--- src/rtl/id_ex_stage.sv ---
// ID/EX pipeline register: decodes opcode/funct into the ALU control code, holds the
// operands and forwards EX/MEM and MEM/WB results into the ALU inputs.
module id_ex_stage (
  input  logic        clk,
  input  logic        rst_n,
  input  logic        stall,
  input  logic        flush,
  input  logic        id_valid,
  input  logic [5:0]  id_opcode,
  input  logic [5:0]  id_funct,
  input  logic [4:0]  id_rs,
  input  logic [4:0]  id_rt,
  input  logic [4:0]  id_rd,
  input  logic [31:0] id_rs_data,
  input  logic [31:0] id_rt_data,
  input  logic [15:0] id_imm,
  input  logic        exmem_wr_en,
  input  logic        memwb_wr_en,
  input  logic [4:0]  exmem_rd,
  input  logic [4:0]  memwb_rd,
  input  logic [31:0] exmem_result,
  input  logic [31:0] memwb_result,
  output logic [31:0] alu_a,
  output logic [31:0] alu_b,
  output logic [2:0]  alu_ctr,
  output logic        ex_valid,
  output logic        ex_wr_en,
  output logic [4:0]  ex_rd,
  output logic        ex_mem_rd,
  output logic        ex_mem_wr,
  output logic [1:0]  ex_branch,
  output logic        ex_illegal,
  output logic        load_use
);

  typedef enum logic [2:0] {
    ALU_ADD = 3'b000, ALU_SUB = 3'b001, ALU_AND = 3'b010, ALU_OR  = 3'b011,
    ALU_XOR = 3'b100, ALU_SLT = 3'b101, ALU_NOR = 3'b110, ALU_NOT = 3'b111
  } alu_op_e;

  typedef enum logic [1:0] {BR_NONE = 2'b00, BR_BEQ = 2'b01, BR_BNE = 2'b10} branch_e;

  localparam logic [5:0] OP_RTYPE = 6'b000000;
  localparam logic [5:0] OP_BEQ   = 6'b000100;
  localparam logic [5:0] OP_BNE   = 6'b000101;
  localparam logic [5:0] OP_ADDI  = 6'b001000;
  localparam logic [5:0] OP_ADDIU = 6'b001001;
  localparam logic [5:0] OP_SLTI  = 6'b001010;
  localparam logic [5:0] OP_SLTIU = 6'b001011;
  localparam logic [5:0] OP_ANDI  = 6'b001100;
  localparam logic [5:0] OP_ORI   = 6'b001101;
  localparam logic [5:0] OP_XORI  = 6'b001110;
  localparam logic [5:0] OP_LW    = 6'b100011;
  localparam logic [5:0] OP_SW    = 6'b101011;

  alu_op_e     d_ctr;
  branch_e     d_branch;
  logic        d_legal, d_writes, d_use_imm, d_zext, d_load, d_store;
  logic [4:0]  d_dest;
  logic [31:0] d_imm;

  // NOTE: every signal gets a default before the case so no path leaves it unassigned (no latch).
  always_comb begin
    d_ctr     = ALU_ADD;
    d_branch  = BR_NONE;
    d_legal   = 1'b1;
    d_writes  = 1'b0;
    d_use_imm = 1'b0;
    d_zext    = 1'b0;
    d_load    = 1'b0;
    d_store   = 1'b0;
    d_dest    = id_rt;
    unique case (id_opcode)
      OP_RTYPE: begin
        d_dest   = id_rd;
        d_writes = 1'b1;
        case (id_funct)
          6'b100000, 6'b100001: d_ctr = ALU_ADD;
          6'b100010, 6'b100011: d_ctr = ALU_SUB;
          6'b100100:            d_ctr = ALU_AND;
          6'b100101:            d_ctr = ALU_OR;
          6'b100110:            d_ctr = ALU_XOR;
          6'b101010, 6'b101011: d_ctr = ALU_SLT;
          6'b100111:            d_ctr = ALU_NOR;
          default: begin
            d_legal  = 1'b0;
            d_writes = 1'b0;
          end
        endcase
      end
      OP_ADDI, OP_ADDIU: begin d_ctr = ALU_ADD; d_writes = 1'b1; d_use_imm = 1'b1; end
      OP_SLTI, OP_SLTIU: begin d_ctr = ALU_SLT; d_writes = 1'b1; d_use_imm = 1'b1; end
      OP_ANDI: begin d_ctr = ALU_AND; d_writes = 1'b1; d_use_imm = 1'b1; d_zext = 1'b1; end
      OP_ORI:  begin d_ctr = ALU_OR;  d_writes = 1'b1; d_use_imm = 1'b1; d_zext = 1'b1; end
      OP_XORI: begin d_ctr = ALU_XOR; d_writes = 1'b1; d_use_imm = 1'b1; d_zext = 1'b1; end
      OP_LW:   begin d_ctr = ALU_ADD; d_writes = 1'b1; d_use_imm = 1'b1; d_load = 1'b1; end
      OP_SW:   begin d_ctr = ALU_ADD; d_use_imm = 1'b1; d_store = 1'b1; end
      OP_BEQ:  begin d_ctr = ALU_SUB; d_branch = BR_BEQ; end
      OP_BNE:  begin d_ctr = ALU_SUB; d_branch = BR_BNE; end
      default: d_legal = 1'b0;
    endcase
  end

  assign d_imm = d_zext ? {16'h0000, id_imm} : {{16{id_imm[15]}}, id_imm};

  alu_op_e     ctr_q;
  logic [4:0]  rs_q, rt_q;
  logic [31:0] rs_data_q, rt_data_q, imm_q;
  logic        use_imm_q;
  logic [31:0] fwd_rs, fwd_rt;
  logic        rs_exmem, rs_memwb, rt_exmem, rt_memwb;

  // EX/MEM is the younger result, so it wins over MEM/WB; register 0 is never bypassed.
  assign rs_exmem = exmem_wr_en && (exmem_rd == rs_q) && (rs_q != 5'd0);
  assign rs_memwb = memwb_wr_en && (memwb_rd == rs_q) && (rs_q != 5'd0);
  assign rt_exmem = exmem_wr_en && (exmem_rd == rt_q) && (rt_q != 5'd0);
  assign rt_memwb = memwb_wr_en && (memwb_rd == rt_q) && (rt_q != 5'd0);

  assign fwd_rs = rs_exmem ? exmem_result : (rs_memwb ? memwb_result : rs_data_q);
  assign fwd_rt = rt_exmem ? exmem_result : (rt_memwb ? memwb_result : rt_data_q);

  assign alu_a   = fwd_rs;
  assign alu_b   = use_imm_q ? imm_q : fwd_rt;
  assign alu_ctr = ctr_q;

  assign load_use = ex_valid && ex_mem_rd && id_valid && (ex_rd != 5'd0) &&
                    ((ex_rd == id_rs) || (ex_rd == id_rt));

  // NOTE: state is written with non-blocking assignments so every register samples pre-edge values.
  always_ff @(posedge clk or negedge rst_n) begin
    if (!rst_n) begin
      ex_valid   <= 1'b0;
      ex_wr_en   <= 1'b0;
      ex_rd      <= 5'd0;
      ex_mem_rd  <= 1'b0;
      ex_mem_wr  <= 1'b0;
      ex_branch  <= BR_NONE;
      ex_illegal <= 1'b0;
      ctr_q      <= ALU_ADD;
      rs_q       <= 5'd0;
      rt_q       <= 5'd0;
      rs_data_q  <= 32'd0;
      rt_data_q  <= 32'd0;
      imm_q      <= 32'd0;
      use_imm_q  <= 1'b0;
    end else if (flush) begin
      ex_valid   <= 1'b0;
      ex_wr_en   <= 1'b0;
      ex_mem_rd  <= 1'b0;
      ex_mem_wr  <= 1'b0;
      ex_branch  <= BR_NONE;
      ex_illegal <= 1'b0;
    end else if (stall) begin
      // Latch the bypassed values so a result retiring from MEM/WB mid-stall is not lost.
      rs_data_q <= fwd_rs;
      rt_data_q <= fwd_rt;
    end else begin
      ex_valid   <= id_valid;
      ex_wr_en   <= id_valid && d_writes && (d_dest != 5'd0);
      ex_rd      <= d_dest;
      ex_mem_rd  <= id_valid && d_load;
      ex_mem_wr  <= id_valid && d_store;
      ex_branch  <= id_valid ? d_branch : BR_NONE;
      ex_illegal <= id_valid && !d_legal;
      ctr_q      <= d_ctr;
      rs_q       <= id_rs;
      rt_q       <= id_rt;
      rs_data_q  <= id_rs_data;
      rt_data_q  <= id_rt_data;
      imm_q      <= d_imm;
      use_imm_q  <= d_use_imm;
    end
  end

endmodule
--- config.mk ---
export PLATFORM = asap7
export DESIGN_NAME = id_ex_stage
export DESIGN_NICKNAME = d
export VERILOG_FILES = /design/src/rtl/id_ex_stage.sv
export SDC_FILE = /design/constraint.sdc
export NUM_CORES = 1
export LEC_CHECK = 0
export ABC_CLOCK_PERIOD_IN_PS = 531
export BUFFER_PORTS_ARGS = -buffer_cell BUFx2_ASAP7_75t_R
export CAP_MARGIN = 20
export CORE_MARGIN = 2.5
export CORE_UTILIZATION = 45
export CORNER = BC
export CTS_CLUSTER_DIAMETER = 15
export DETAILED_ROUTE_END_ITERATION = 6
export PLACE_DENSITY = 0.67
export SETUP_SLACK_MARGIN = 2.0
export SKIP_LAST_GASP = 1
export SLEW_MARGIN = 20
export SYNTH_ARGS = -nofsm -noshare
export SYNTH_HDL_FRONTEND = slang
export SYNTH_SLANG_ARGS = --single-unit
--- constraint.sdc ---
# times in ps, capacitances in fF
create_clock -name clk -period 531 [get_ports clk]
set_input_delay 53.1 -clock clk [delete_from_list [all_inputs] [get_ports clk]]
set_output_delay 53.1 -clock clk [all_outputs]
set_load 3 [all_outputs]
==> flow_summary.yaml, run 1 <==
routing:
  wl_m4_um: 582
  ant_nets: 0
  wire_per_inst_um: 3.11
  drt-pass1-iter-count: 6
  drtIter0Drc: 327
  drc: 0
  vias_per_cell: 8.26
  vias: 10900
  wl_m3_um: 1770
  wl_um: 4110
  wl_m2_um: 1450
die:
  num_rows: 60
  dieArea_um2: 469
  start_util: 0.465
  fp.coreArea_um2: 269
  die_w_um: 21.7
  die_y_um: 21.7
  io_pins: 268
clock_network:
  numClockSinks: 107
  clk_latency_ps: 51
  cts-root-buf: "BUFx4"
  post-cts-setup-buffers: 0
  hold_buffers: 0
  ctsResizeCount: 0
  cts_tree: "built"
  clk_pin_slew_ps: 24
  cts_buffers: 9
  h-tree-depth: 3
  clk_path_buf_depth: 2
sta:
  fin_crit_sh: 0.828
  min_period_ps: 440
  fmax_mhz: 2270
  finClkSkew_ps: 4.00
  hold_violations: 0
  max_slew_margin: 0.321
  tns_ps: 0
  rsz0062_at_grt: "false"
  setup_viol: 0
  worst_pin_slew_ps: 217
  slew_viol_final: 0
synthesis:
  yosys_most_used_dff: "DFFASRHQNx1"
  synth.area.top_cells: "DFFASRHQNx1 (33%), OA31x2 (11%), AO21x1 (6.8%), OA21x2 (6.2%), AND4x1 (5.5%)"
  synth.cell_area_um2: 125
  ys_types: 39
  yosys.cell_count.top_type: "DFFASRHQNx1"
  avgSynthCellArea_um2: 0.139
  synthTopCellsByCount: "DFFASRHQNx1 (107), AO21x1 (97), INVx1 (96)"
  yosysWarningCount: 1
  async_reset_ff_frac: 1.00
  synth_area_leader_cell: "DFFASRHQNx1"
  synth_top_area_frac: 0.325
  ys_ff_latch: 107
  synth_seq_area_share: 0.325
  syn_inst: 895
finish:
  area_delta_synth_final_pct: 18.7
  diodes: 0
  nets: 1386
  drive_above_1_share: 0.428
place:
  gp_congestion: 0.561
  place_hpwl_um: 2990
  port_buffers: 267
run:
  maxCapViolCount: 0
hold_path:
  min_from: "id_imm[1]"
  hp-class: "in2reg"
power:
  p_leak_uw: 0.0685
  comb_power_share: 0.504
  p_sw_uw: 384
  p_int_uw: 580
  vdd_drop_max_mv: 2.52
  totalPowerFinal_uw: 964
  switching_share: 0.398
  clock_power_share: 0.169
  pwr-share-seq: 0.327
  power_density_mw_per_mm2: 6510
worst_setup_path:
  path_class: "reg2out"
  startpoint_type: "flop"
  arrival_ps: 387
  path_cells: "OR2x2, OA211x2, NAND3x1, AO221x1, AO21x1, BUFx2"
  max_stage_delay_ps: 67
  crit_required_ps: 478
  r2r-start: "rs_q[4]"
  cp-end-kind: "output port"
  cp_slowest_cell: "NAND3x1"
  crit_start: "rt_q[3]"
  crit_path_max_fanout: 33
global_route:
  grt_pass1_vias: 9588
  grt_pass1_wl_um: 5860
  grt_max_degree: 71
  grt_overflow: 0
  grtUsageTotal: 0.101
status:
  status: "complete, no violations"
-- power by group through the flow --
stage                     registers [uW]  clock network (uW)  logic, uW
after floorplan                      316                   0        369
after global placement               322                   0        482
after detailed placement             323                   0        483
after CTS                            315                 164        484
after global routing                 318                 171        505
final                                316                 163        485
-- cell usage in the layout, fill, tap and decap left out, types with 11 or more instances in the layout --
cell | Yosys | layout
AND2x2 | 16 | 16
XNOR2x2 | 17 | 17
INVx1 | 96 | 96
OR3x1 | 42 | 42
AND4x1 | 67 | 67
DFFASRHQNx1 | 107 | 107
TIEHIx1 | 1 | 107
BUFx2 | 81 | 268
AO222x2 | 31 | 31
OA21x2 | 76 | 76
AO221x1 | 34 | 34
NAND2x1 | 11 | 11
OA31x2 | 64 | 64
NOR2x1 | 51 | 50
AO21x1 | 97 | 97
AO22x1 | 32 | 32
-- worst paths after layout --
path                                      end  slack (ps)  cells past startpoint
min in group asynchronous       rt_data_q[16]          19                      1
worst max-delay path                alu_b[28]          91                      6
worst min register to register      imm_q[30]          40                      1
worst max register to register   rs_data_q[0]         187                      6
worst min-delay path                 imm_q[1]          12                      2
max in group asynchronous             rt_q[0]         386                      2
-- cell type report --
class	count	area [um^2]
Timing Repair Buffer	281	21.5
Tap cell	120	3.50
Sequential cell	107	40.6
Multi-Input combinational cell	596	72.2
Clock inverter	4	0.321
Fill cell	1551	120
Tie cell	107	4.68
Clock buffer	11	1.17
Inverter	96	4.20
-- state kept, by name (all words and copies together), names as in the netlist --
| name | flops |
|---|---|
| ex_illegal | 1 |
| ex_rd | 5 |
| ex_valid | 1 |
| rt_data_q | 32 |
| ex_branch | 2 |
| ex_wr_en | 1 |
| rt_q | 5 |
| use_imm_q | 1 |
| alu_ctr | 3 |
| ex_mem_wr | 1 |
| imm_q | 17 |
| rs_data_q | 32 |
| rs_q | 5 |
| ex_mem_rd | 1 |
-- cell families after synthesis --
group,after synthesis,synth area share
AO/OA/AOI/OAI,355,0.380
AND/OR/NAND/NOR,219,0.169
buffers and inverters,191,0.0969
flip-flops,107,0.325
XOR/XNOR,22,0.0286
other,1,0.000351
-- stage by stage --
step           utilization  instance area, um^2  setup slack (ps)  cells  hold WS [ps]
2_1_floorplan            -                  129               258   1001          36.2
3_3_place_gp         0.542                  146               150   1304          39.2
3_5_place_dp         0.542                  146               149   1304          39.8
4_1_cts              0.548                  147               106   1319          10.1
5_1_grt              0.551                  148              79.9   1322          8.65
6_report             0.551                  148              91.2   1322          12.0
-- per-layer routing --
| metal | vias to the layer above | GRT usage |
|---|---|---|
| M1 | 3856 | - |
| M2 | 6031 | 0.218 |
| M3 | 866 | 0.185 |
| M4 | 164 | 0.0517 |
| M5 | 2 | 0.0434 |
| M6 | 0 | 0 |
| M7 | - | 0 |
-- worst max-delay path: cells and delay by family (launching register included) --
kind | cells | cell delay (ps)
simple gates | 2 | 120
compound gates | 3 | 110
flops | 1 | 58
buf+inv | 1 | 18
(Power assumes the default switching activity.)
==> inputs of run 2 (changes only) <==
- ABC_CLOCK_PERIOD_IN_PS: 531 -> 360
- PLACE_DENSITY: 0.67 -> 0.7
- clock period: 531 -> 360 ps (I/O delays scaled with it)
==> run 2 against run 1 <==
Combinational power grew 54%. Final cell count grew 5.6%. Power grew 52%. Wire length grew 5.2%. Clock power grew 58%. Flip-flop and latch count is the same. Worst hold slack lost 10 ps. First-iteration DRC count grew 11%. Non-clock buffer count grew 74. Clock skew shrank 0.20 ps. Worst setup slack lost 82 ps. Register-to-register slack lost 100 ps. Largest cell class unchanged.
==> flow_summary.yaml, run 2 (synthesized netlist as in run 1, its figures left out) <==
finish:
  fill_cells: 1497
  drive_above_1_share: 0.461
  reg.largest.list: "rs_data_q: 32 flops, rt_data_q: 32 flops, imm_q: 17 flops"
  diodes: 0
  fin_cells: 1396
  final_common_cell: "BUFx2"
  multi_input_area_um2: 72.2
  nets: 1460
  ff_latch_area_um2: 40.6
  area_delta_synth_final_pct: 23.6
  final_cell_mix: "BUFx2 (323), DFFASRHQNx1 (107), TIEHIx1 (107)"
run:
  maxCapViolCount: 0
routing:
  vias_per_cell: 8.18
  wl_um: 4320
  drc: 0
  wire_per_inst_um: 3.09
  drt-pass1-iter-count: 4
  vias: 11400
  ant_nets: 0
  drtIter0Drc: 362
clock_network:
  cts_buffers: 9
  h-tree-depth: 3
  clk_pin_slew_ps: 26
  clk_latency_ps: 51
  cts-root-buf: "BUFx4"
  numClockSinks: 107
  cts_tree: "built"
  ctsResizeCount: 0
  clk_path_buf_depth: 2
worst_setup_path:
  r2r_slack_ps: 84
  crit_family: "simple AND/OR/NAND/NOR gates"
  r2r_end: "rs_data_q[21]"
  path_class: "reg2out"
  cp_slowest_cell: "DFFASRHQNx1"
  path_cells: "AND5x2, OR5x1, NOR2x2, BUFx6f, OA31x2, BUFx2"
  r2r-start: "rs_q[1]"
  rr_worst_depth: 6
  startpoint_type: "flop"
  max_stage_delay_ps: 67
  crit_required_ps: 324
  cp-end-kind: "output port"
  path_buf_inv: 2
  crit_path_max_fanout: 20
  arrival_ps: 315
power:
  switching_share: 0.404
  power_density_mw_per_mm2: 9500
  totalPowerFinal_uw: 1470
  p_sw_uw: 592
  vdd_drop_max_mv: 2.95
  p_leak_uw: 0.0725
  p_int_uw: 874
  pwr-share-seq: 0.316
  comb_power_share: 0.509
  clock_power_share: 0.175
sta:
  finClkSkew_ps: 3.80
  max_slew_margin: 0.314
  slew_viol_final: 0
  fmax_mhz: 2850
  worst_pin_slew_ps: 220
  tns_ps: 0
  setup_viol: 0
  worst_hold_slack_ps: 2.08
  fin_crit_sh: 0.975
  hold_violations: 0
  fin_ws_ps: 9.05
  rsz0062_at_grt: "false"
  min_period_ps: 351
global_route:
  grtUsageTotal: 0.106
  grt_pass1_vias: 9975
  grt_max_degree: 67
  grt_pass1_wl_um: 6170
  grt_overflow: 0
die:
  num_rows: 60
  die_w_um: 21.7
  die_y_um: 21.7
  dieArea_um2: 469
  io_pins: 268
  fp.coreArea_um2: 269
  start_util: 0.465
place:
  gp_congestion: 0.579
  place_ws_ps: 71.5
  port_buffers: 267
  place_hpwl_um: 3160
  dp_cells: 1318
hold_path:
  hp-class: "in2async"
status:
  status: "complete, no violations"
[run 2: through the flow]
stage	util	instance area, um^2
detailed placement	0.549	147
finish	0.574	154
global placement	0.549	147
floorplan	-	129
CTS	0.572	154
global route	0.574	154
[run 2: metal layers]
| layer | global-route usage | vias to the layer above | routed length, um | part of all wire |
|---|---|---|---|---|
| M2 | 0.236 | 6169 | 1490 | 0.34 |
| M6 | 0 | 0 | 0 | 0 |
| M3 | 0.193 | 1030 | 1850 | 0.43 |
| M1 | - | 4004 | - | - |
| M7 | 0 | - | 0 | 0 |
| M4 | 0.0471 | 210 | 647 | 0.15 |
| M5 | 0.0494 | 0 | 336 | 0.078 |
[run 2: how the worst max path moves through the flow]
stage / slack [ps] / cells after the start / to / startpoint
6_report: 9 / 6 / alu_a[21] / rs_q[1]
4_1_cts: 12 / 7 / alu_b[11] / rt_q[4]
3_5_place_dp: 72 / 7 / alu_b[11] / rt_q[4]
2_1_floorplan: 104 / 7 / alu_b[0] / rt_q[4]
5_1_grt: 2 / 6 / alu_a[21] / rs_q[1]
3_3_place_gp: 73 / 7 / alu_b[12] / rt_q[4]
[run 2: repair_timing]
action                                  CTS  global route
endpoints found under the setup margin    0            16
setup buffers                             0             7
hold buffers                             55             1
hold endpoints to repair                 55             1
[run 2: final cells by class]
type | count | area share
sequential | 107 | 0.263
tie | 107 | 0.0303
clock buffer | 10 | 0.00709
clock inverter | 5 | 0.00633
multi-input combinational | 596 | 0.468
tap | 120 | 0.0227
inverter | 96 | 0.0272
timing repair buffer | 355 | 0.176
[run 2: power groups by stage]
stage	Combinational (uW)	Sequential, uW	Clock (uW)
2_1_floorplan	544	466	0
3_3_place_gp	718	475	0
3_5_place_dp	719	476	0
4_1_cts	735	465	259
5_1_grt	773	467	270
6_report	746	464	257
[run 2: worst register-to-register path, delay by kind of cell, from the launching register on]
family                 cells  stage delay (ps)
AOI/OAI and AO/OA          2               68
buffers and inverters      1               31
DFF                        1               67
and+or+nand+nor            3               99
==> inputs of run 3 (changes only) <==
- ABC_AREA: unset -> 1
==> run 3 against run 2 <==
Power decreased by 1.3%. Critical endpoint is now alu_a[1]. Utilization increased by 0.92 points. Final cell count increased by 13%. Flip-flop and latch count unchanged. Highest routed layer unchanged. Largest power group unchanged. Sequential share of layout area decreased by 0.92 points. Register-to-register slack improved by 13 ps. Worst setup slack got worse by 2.9 ps. Combinational power decreased by 2%.
==> flow_summary.yaml, run 3 <==
sta:
  fmax_mhz: 2830
  rsz0062_at_grt: "true"
  finClkSkew_ps: 4.28
  hold_violations: 0
  setup_viol: 0
  fin_crit_sh: 0.983
  worst_pin_slew_ps: 179
  slew_viol_final: 0
  min_period_ps: 354
  max_slew_margin: 0.440
clock_network:
  cts_tree: "built"
  cts_buffers: 9
  cts-root-buf: "BUFx4"
  clk_latency_ps: 52
  h-tree-depth: 3
  clk_pin_slew_ps: 27
  numClockSinks: 107
  clk_path_buf_depth: 2
routing:
  vias_per_cell: 6.77
  vias: 10700
  wl_um: 3820
  wl_m3_um: 1690
  drt-pass1-iter-count: 4
  drtIter0Drc: 211
  topRoutingLayerUsed: "M5"
  drc: 0
  ant_nets: 0
  wire_per_inst_um: 2.41
  wl_m4_um: 539
  wl_m2_um: 1340
power:
  vdd_drop_max_mv: 3.70
  p_leak_uw: 0.0803
  power_density_mw_per_mm2: 9060
  totalPowerFinal_uw: 1450
synthesis:
  ys_ff_latch: 107
  yosys_most_used_dff: "DFFASRHQNx1"
  synth.cell_area_um2: 126
  synth_seq_area_share: 0.323
  async_reset_ff_frac: 1.00
  synth_top_area_frac: 0.323
  ys_types: 34
  syn_inst: 1018
  synth_area_leader_cell: "DFFASRHQNx1"
  yosys.cell_count.top_type: "OAI21x1"
  synth.area.top_cells: "DFFASRHQNx1 (32%), OAI21x1 (20%), AOI22x1 (7.7%), INVx1 (7.1%), NAND2x1 (6.1%)"
  yosysWarningCount: 1
  avgSynthCellArea_um2: 0.123
  synthTopCellsByCount: "OAI21x1 (216), INVx1 (203), DFFASRHQNx1 (107)"
run:
  maxCapViolCount: 0
die:
  start_util: 0.458
  dieArea_um2: 471
  fp.coreArea_um2: 274
  num_rows: 61
  die_y_um: 21.7
  die_w_um: 21.7
  io_pins: 268
place:
  place_hpwl_um: 2970
  gp_congestion: 0.551
  port_buffers: 267
worst_setup_path:
  crit_path_max_fanout: 32
  cp-end-kind: "output port"
  arrival_ps: 318
  crit_required_ps: 324
  path_class: "reg2out"
  startpoint_type: "flop"
global_route:
  grt_pass1_vias: 9819
  grt_pass1_wl_um: 5750
  grt_max_degree: 66
  grt_overflow: 0
  grtUsageTotal: 0.0951
hold_path:
  hp-class: "in2reg"
finish:
  nets: 1644
  diodes: 0
  drive_above_1_share: 0.338
  final_common_cell: "BUFx2"
  reg.largest.list: "rs_data_q: 32 flops, rt_data_q: 32 flops, imm_q: 17 flops"
  final_cell_mix: "BUFx2 (357), OAI21x1 (216), INVx1 (202)"
  area_delta_synth_final_pct: 27.4
  postLayoutCoreUtil: 0.584
status:
  status: "complete, no violations"
[run 3: changes by cell type after synthesis, sizes merged, moves of 34 or more]
cell	before	now
OA21	76	2
OR3	43	0
OAI21	5	216
AND2	16	59
AND4	67	2
AOI22	2	66
AOI21	3	55
INV	96	205
OA31	64	0
AO21	97	35
AO221	34	0
NAND2	11	91
[run 3: timing repair]
item,in CTS,in global routing
pin swaps,0,2
hold endpoints to repair,89,2
endpoints found under the setup margin,60,56
setup buffers,0,12
hold buffers,89,1
resized for setup,4,3
[run 3: per-stage QoR]
step	instance area, um^2	hold WS, ps	cells	worst slack (ps)	setup TNS, ps
3_3_place_gp	150	40.2	1465	52.3	0
5_1_grt	160	0.535	1583	-0.262	-0.262
3_5_place_dp	150	40.5	1465	48.4	0
6_report	160	3.06	1583	6.18	0
4_1_cts	159	0.240	1570	3.08	0
2_1_floorplan	130	19.1	1124	131	0
[run 3: logic make-up after synthesis]
logic type | after synthesis | synth area share
compound gates | 387 | 0.368
xor+xnor | 18 | 0.0230
buf+inv | 270 | 0.114
flops | 107 | 0.323
other cells | 1 | 0.000349
simple gates | 235 | 0.171
[run 3: where the power goes]
group	total (uW)	internal, uW	switching, uW
Clock	253	77.4	175
Sequential	467	423	44.1
Combinational	728	306	422
Total	1450	806	642
[run 3: final cells by class]
cell class                      instances  area (um^2)
Clock inverter                          7         1.34
Inverter                              205         9.11
Tap cell                              122         3.56
Sequential cell                       107         40.6
Multi-Input combinational cell        640         70.6
Tie cell                              107         4.68
Fill cell                            1525          114
Clock buffer                            9        0.919
Timing Repair Buffer                  386         29.1
[run 3: final timing paths]
path,slack (ps),cells after the start,startpoint,to
min reg2reg,41,1,alu_ctr[0],alu_ctr[0]
min,3,4,id_rs_data[24],rs_data_q[24]
max reg2reg,97,9,rs_q[0],rs_data_q[3]
max in group asynchronous,253,3,rst_n,ex_rd[1]
min in group asynchronous,5,2,rst_n,rs_data_q[6]
max,6,10,rs_q[0],alu_a[1]
[run 3: routing by layer]
layer,up-vias,global-route usage
M2,5703,0.206
M4,165,0.0474
M5,0,0.0399
M6,0,0
M3,785,0.175
M7,-,0
M1,4066,-
[run 3: critical path, stage by stage (launching register included)]
cell         delay (ps)
DFFASRHQNx1          59
BUFx3                21
NOR2x1                8
NOR2x1               10
NAND2x1              11
NOR2x1               14
BUFx3                31
AOI21x1              25
OAI21x1              12
INVx1                12
BUFx2                18
